==> config.mk <==
export PLATFORM = ihp-sg13g2
export DESIGN_NAME = regfile
export DESIGN_NICKNAME = d
export VERILOG_FILES = /design/src/rtl/regfile_pkg.sv /design/src/rtl/d_register.sv /design/src/rtl/regfile.sv
export SDC_FILE = /design/constraint.sdc
export NUM_CORES = 2
export LEC_CHECK = 0
export ABC_CLOCK_PERIOD_IN_PS = 104200
export BUFFER_PORTS_ARGS = -buffer_cell sg13g2_buf_4
export CORE_MARGIN = 22
export CORE_UTILIZATION = 51
export CTS_CLUSTER_SIZE = 5
export DETAILED_ROUTE_END_ITERATION = 8
export HOLD_SLACK_MARGIN = 0.02
export PLACE_DENSITY = 0.73
export SLEW_MARGIN = 20
export SYNTH_ARGS = -nofsm -noshare
export SYNTH_HDL_FRONTEND = slang
export SYNTH_SLANG_ARGS = --single-unit
==> constraint.sdc <==
create_clock -name clk -period 104.2 [get_ports clk]
set_input_delay 0 -clock clk [delete_from_list [all_inputs] [get_ports clk]]
set_output_delay 0 -clock clk [all_outputs]
set_load 0.01 [all_outputs]
==> src/rtl/regfile_pkg.sv <==
// -----------------------------------------------------------------------------
// regfile_pkg
// Shared constants for the register file slice:
//   REGFILE_WIDTH - default data width of one register
//   REGFILE_DEPTH - default number of registers
//   REG_ZERO      - address of the hardwired-zero register
// -----------------------------------------------------------------------------
package regfile_pkg;

  localparam int unsigned REGFILE_WIDTH = 64;
  localparam int unsigned REGFILE_DEPTH = 32;
  localparam int unsigned REG_ZERO      = 0;

endpackage : regfile_pkg

==> src/rtl/d_register.sv <==
// -----------------------------------------------------------------------------
// d_register
// One WIDTH-bit enabled D register with asynchronous active-high reset.
// Ports:
//   clk  - clock, rising edge
//   rst  - asynchronous active-high reset, clears the register to 0
//   en_i - load enable; when low the register holds
//   d_i  - data to load
//   q_o  - registered value
// -----------------------------------------------------------------------------
module d_register #(
  parameter int unsigned WIDTH = 64
) (
  input  logic             clk,
  input  logic             rst,
  input  logic             en_i,
  input  logic [WIDTH-1:0] d_i,
  output logic [WIDTH-1:0] q_o
);

  logic [WIDTH-1:0] data_q;
  logic [WIDTH-1:0] data_d;

  always_comb begin
    data_d = data_q;
    if (en_i) begin
      data_d = d_i;
    end
  end

  always_ff @(posedge clk or posedge rst) begin
    if (rst) begin
      data_q <= '0;
    end else begin
      data_q <= data_d;
    end
  end

  assign q_o = data_q;

endmodule : d_register

==> src/rtl/regfile.sv <==
// -----------------------------------------------------------------------------
// regfile
// DEPTH x WIDTH register file, one write port and two combinational read
// ports. Entry 0 is hardwired to zero.
// Ports:
//   clk      - clock, all writes on rising edge
//   rst      - asynchronous active-high reset, clears every entry
//   wr_en    - write enable
//   wr_addr  - write address
//   wr_data  - write data
//   rd_addr1 - read port 1 address
//   rd_data1 - read port 1 data (combinational)
//   rd_addr2 - read port 2 address
//   rd_data2 - read port 2 data (combinational)
// Configuration macro:
//   REGFILE_BYPASS_EN - when defined, a same-cycle write to a nonzero address
//                       is forwarded to any read port addressing it.
// -----------------------------------------------------------------------------
module regfile
  import regfile_pkg::*;
#(
  parameter int unsigned WIDTH = REGFILE_WIDTH,
  parameter int unsigned DEPTH = REGFILE_DEPTH,
  parameter int unsigned AW    = $clog2(DEPTH)
) (
  input  logic             clk,
  input  logic             rst,
  input  logic             wr_en,
  input  logic [AW-1:0]    wr_addr,
  input  logic [WIDTH-1:0] wr_data,
  input  logic [AW-1:0]    rd_addr1,
  output logic [WIDTH-1:0] rd_data1,
  input  logic [AW-1:0]    rd_addr2,
  output logic [WIDTH-1:0] rd_data2
);

  logic [WIDTH-1:0] regs [DEPTH];

  // Entry 0 is a constant, so writes to it vanish and reads see 0.
  assign regs[REG_ZERO] = '0;

  for (genvar i = 1; i < DEPTH; i++) begin : g_entry
    logic sel;
    assign sel = wr_en && (wr_addr == AW'(i));

    d_register #(
      .WIDTH(WIDTH)
    ) u_reg (
      .clk  (clk),
      .rst  (rst),
      .en_i (sel),
      .d_i  (wr_data),
      .q_o  (regs[i])
    );
  end

`ifdef REGFILE_BYPASS_EN
  logic fwd_ok;
  assign fwd_ok = !rst && wr_en && (wr_addr != AW'(REG_ZERO));
`endif

  always_comb begin
    rd_data1 = regs[rd_addr1];
    rd_data2 = regs[rd_addr2];
`ifdef REGFILE_BYPASS_EN
    if (fwd_ok && (rd_addr1 == wr_addr)) begin
      rd_data1 = wr_data;
    end
    if (fwd_ok && (rd_addr2 == wr_addr)) begin
      rd_data2 = wr_data;
    end
`endif
  end

endmodule : regfile

======== After elaboration in Yosys (flattened, before gate mapping) ========
Cells that the tools add are included.
storage, ports and cells
  bits in registers ....................... 1,984
  output and inout port bits .............. 128
  logic and storage cells ................. 103
cells by class
  $lt $le $gt $ge ......................... 2
  equality and inequality tests ........... 31
  mux-type cells .......................... 6
  bitwise gates (word level) .............. 2
  reductions and logical operators ........ 31
operator list
  operator              number
  $bmux W64 S5          2
  $mux W64              4
  $eq A5 B5 Y1 const B  16
  $eq A5 B4 Y1 const B  8
  $logic_and A1 B1 Y1   31
  $eq A5 B3 Y1 const B  4
  $ge A6 B6 Y1 const B  2
  $not A5 Y6            2
  $eq A5 B2 Y1 const B  2
  $eq A5 B1 Y1 const B  1

======== Longest topological paths before layout ========
  word-level depth ........................ 4
  gate-level depth with buffers ........... 9
  depth with buffers taken out ............ 5

======== Modules after synthesis ========
From an unflattened synthesis, not the netlist that was laid out.
unflattened totals
  cells, all modules ...................... 6,970
  area, all modules ....................... 202,248.2 µm²
modules (own cells, without submodules)
  module      times used  cells each  area each (µm²)
  d_register  31          136         4,626.7
  regfile     1           2,754       58,819.9

======== Worst setup path after synthesis ========
OpenSTA, ideal clock, no wires.
  path type ............................... input port to flip-flop
  from .................................... in wr_addr[1]
  to ...................................... reg g_entry[14].u_reg.data_q[0]
  arrival time ............................ 868 ps
  data required time ...................... 104,078 ps
  slack ................................... 103,210 ps
  stages .................................. 9
  path buffers ............................ 5
  cell sequence ........................... buf_4 > nor2b_2 > and2_1 > buf_8 > nor2b_1 > buf_4 > buf_16 > buf_16 > mux2_1
between the ends
  longest elaborated chain between the ends .. 2
RTL lines
  element               RTL line          source
  start, declared       regfile.sv:29     input logic [AW-1:0] wr_addr,
  $eq A5 B4 Y1          regfile.sv:44     assign sel = wr_en && (wr_addr == AW'(i));
  $logic_and A1 B1 Y1   regfile.sv:44
  end signal, assigned  d_register.sv:35  data_q <= data_d;
  end, declared         d_register.sv:21  logic [WIDTH-1:0] data_q;
No other way between the ends.
A chain may end at the register's enable or synchronous reset.

======== Final worst setup path ========
  from .................................... in rd_addr2[0]
  to ...................................... out rd_data2[26]
between the ends
  longest elaborated chain between the ends .. 4
RTL lines
  element                                      RTL line       source
  start, declared                              regfile.sv:33  input logic [AW-1:0] rd_addr2,
  $not A5 Y6 (not written as such)             regfile.sv:64  rd_data2 = regs[rd_addr2];
  $bmux W64 S5                                 regfile.sv:64
  $mux W64 (not written as such) (2 in a row)  regfile.sv:64
  end, declared                                regfile.sv:34  output logic [WIDTH-1:0] rd_data2
No other way between the ends. The select of a mux whose other input is x is not followed.

==> flow_summary.json <==
{
  "syn-instance-count": 7212,
  "ant_nets": 0,
  "power_frac_comb_pct": 11.6,
  "yosysTopAreaCell": "dfrbpq_1",
  "syn_area_sq_um": 199000,
  "synth_area_leaders": "dfrbpq_1, mux2_1, mux4_1",
  "wl_metal2_mm": 243,
  "start_util_pct": 51.1,
  "required_ns": 104.20,
  "cts.path.max_buffers": 4,
  "core_sq_um": 389000,
  "clock_sinks": 1984,
  "avgViaCountPerCell": 8.36,
  "drt_pass1_iterations": 5,
  "ys_seq_area_share_pct": 48.8,
  "detail_route.wl_per_cell_microns": 56.9,
  "status": "complete, but fails checks",
  "violations": "fanout limit",
  "setup_viol": 0,
  "grt_setup_unrepaired": "false",
  "chipWidth_microns": 669,
  "p_seq_share_pct": 49.6,
  "rows": 165,
  "cts_htree_levels": 6,
  "antenna_found_initial": 4,
  "crit_type": "in2out",
  "ys_types": 31,
  "leakagePower_nw": 12400,
  "final_common_cell": "mux2_1",
  "synth_comb_area_leader": "multiplexers",
  "tns_ns": 0,
  "synth_top_area_share_pct": 48.8,
  "mostFrequentLayoutCells": "mux2_1, dfrbpq_1, buf_1",
  "slowest_stage": "buf_1",
  "globalRoute.totalOverflow": 0,
  "track_usage_pct": 13.6,
  "cp.buffers_inverters": 12,
  "r2r_slack_ns": 103.70,
  "r2r_start": "g_entry[15].u_reg.q_o[5]",
  "synthToLayoutAreaGrowth_pct": 12.5,
  "hold_viol_final": 0,
  "syn-num-nets": 7294,
  "routed_wl_mm": 488,
  "drt-initial-drc-count": 4749,
  "numCtsBuffers": 478,
  "skew_ns": 0,
  "die_h_microns": 669,
  "total_power_mw": 2.63,
  "p_sw_mw": 0.489,
  "p_sw_share_pct": 18.6,
  "synth_xor_area_share_pct": 0,
  "final_nets": 8621,
  "critical-path-top-delay-family": "buffers and inverters",
  "maxCapViolations": 0,
  "cp.arrival_ns": 3.65,
  "holdPathEnd": "g_entry[31].u_reg.q_o[34]",
  "setup.worst_path.start_class": "input pin",
  "power.density_nw_per_um2": 11.8,
  "post-cts-setup-buffer-count": 0,
  "slowest_delay_ns": 0.33,
  "hp-start": "wr_data[34]",
  "io_pins": 210,
  "drv_fanout": 1,
  "place_congestion": 0.495,
  "synth_mux_area_share_pct": 39.2,
  "synth_seq_cells": 1984,
  "p_int_mw": 2.13,
  "relSlewSlack_pct": 45.9,
  "tap_cells": 0,
  "post-route-period-util_pct": 3.50,
  "ys_warn_count": 1,
  "cts_tree": "built",
  "routed-wl-metal3_mm": 223,
  "portBuffers": 209,
  "route.detailed.drc": 0,
  "vias": 71700,
  "cpMostUsedCell": "buf_1",
  "hpwlAfterDp_mm": 356,
  "drv_slew": 0,
  "n_fill_cell": 17800,
  "synthSimpleGateAreaFrac_pct": 1.89,
  "hold_class": "in2reg",
  "cts.repair.resized": 0,
  "avgSynthCellArea_sq_um": 27.6,
  "reg2reg_depth": 1,
  "dr_wl_metal4_mm": 21.6,
  "insertion_delay_ns": 0.48,
  "pwr-share-clk_pct": 38.9,
  "cp-end-kind": "primary output",
  "whs_path_depth": 3,
  "layout-drive-gt1-share_pct": 8.83,
  "path_cells": "buf_4 -> buf_1 -> buf_1 -> buf_1 -> buf_1 -> buf_1 -> buf_1 -> buf_1 -> buf_1 -> buf_1 -> buf_1 -> mux4_1 -> nand2_1 -> o21ai_1 -> a22oi_1 -> nand2_1 -> buf_4",
  "synthFlopType": "dfrbpq_1",
  "clkSlewWorstSetupHoldPaths_ns": 0.02,
  "largest_reg_flops": 1984,
  "rr_endpoint": "g_entry[15].u_reg.q_o[5]",
  "tightest_slew_ns": 1.36,
  "grt_max_degree": 17,
  "grt_pass1_wl_mm": 689,
  "grt_pass1_vias": 74700,
  "post-route-min-period_ns": 3.65,
  "max_freq_ghz": 0.274,
  "critPathMaxFanout": 8,
  "die_area_sq_um": 447000,
  "cts-root-buf": "buf_16",
  "synth_compound_area_share_pct": 3.03,
  "vdd_drop_max_mv": 0.220
}
worst min-delay path: stages:
cell	delay (ns)
dlygate4sd3_1	0.38
buf_4	0.10
mux2_1	0.11
Yosys cell counts (35+ instances only):
| master | count |
|---|---|
| a21oi_1 | 70 |
| a221oi_1 | 136 |
| a22oi_1 | 206 |
| buf_1 | 280 |
| buf_16 | 35 |
| buf_2 | 124 |
| buf_4 | 202 |
| buf_8 | 266 |
| dfrbpq_1 | 1984 |
| mux2_1 | 2404 |
| mux4_1 | 901 |
| nand2_1 | 126 |
| nand2b_1 | 65 |
| nor2_1 | 90 |
| nor2b_1 | 52 |
| nor3_1 | 40 |
| o21ai_1 | 101 |
power groups by stage:
| stage | Combinational (mW) | Sequential (mW) | Clock (mW) |
|---|---|---|---|
| 2_1_floorplan | 0.237 | 1.42 | 0 |
| 3_3_place_gp | 0.292 | 1.30 | 0 |
| 3_5_place_dp | 0.297 | 1.31 | 0 |
| 4_1_cts | 0.303 | 1.30 | 1.01 |
| 5_1_grt | 0.324 | 1.32 | 1.04 |
| 6_report | 0.305 | 1.31 | 1.02 |
worst max path at each step:
stage,to,start,cells past startpoint,slack [ns]
final,rd_data2[26],rd_addr2[0],17,100.55
after global routing,rd_data2[26],rd_addr2[0],17,100.32
after CTS,rd_data2[26],rd_addr2[0],16,100.59
after detailed placement,rd_data2[26],rd_addr2[0],16,100.61
after global placement,rd_data2[26],rd_addr2[0],17,100.61
after floorplan,g_entry[10].u_reg.q_o[0],rst,1,70.83
logic make-up (layout without fill, tap and decap cells):
family                 after synthesis  in the layout
other                                0              1
AO/OA/AOI/OAI                      535            535
buffers and inverters              939           2304
flip-flops                        1984           1984
AND/OR/NAND/NOR                    449            449
multiplexers                      3305           3305
repair_timing:
item                                     CTS  global route
hold buffers                             129             2
endpoints found under the hold margin   1684             2
endpoints found under the setup margin     0             0
cell type report:
cell class	count	area [sq um]	area share, %
antenna	1	5.44	0.00243
clock buffer	517	23500	10.5
clock inverter	1	5.44	0.00243
inverter	32	176	0.0786
multi-input combinational	4289	87800	39.2
sequential	1984	97200	43.4
timing repair buffer	1754	15400	6.89
metrics by stage:
stage	hold slack [ns]	std cells	util (%)	setup WS, ns	area (sq um)
after floorplan	0.212	7212	-	70.83	199000
after global placement	0.205	7928	50.9	100.61	198000
after detailed placement	0.208	7928	50.9	100.61	198000
after CTS	0.0201	8575	57.5	100.59	224000
after global routing	0.0242	8577	57.5	100.32	224000
final	0.144	8578	57.5	100.55	224000
layer usage:
| layer | global-route usage (%) | vias to the layer above | share of wire (%) |
|---|---|---|---|
| Metal5 | 0 | - | 0.073 |
| Metal4 | 0.791 | 46 | 4.4 |
| Metal3 | 22.4 | 2315 | 46 |
| Metal2 | 32.2 | 36400 | 50 |
| Metal1 | - | 32900 | - |
No activity file was read; power rests on OpenSTA's default activity.
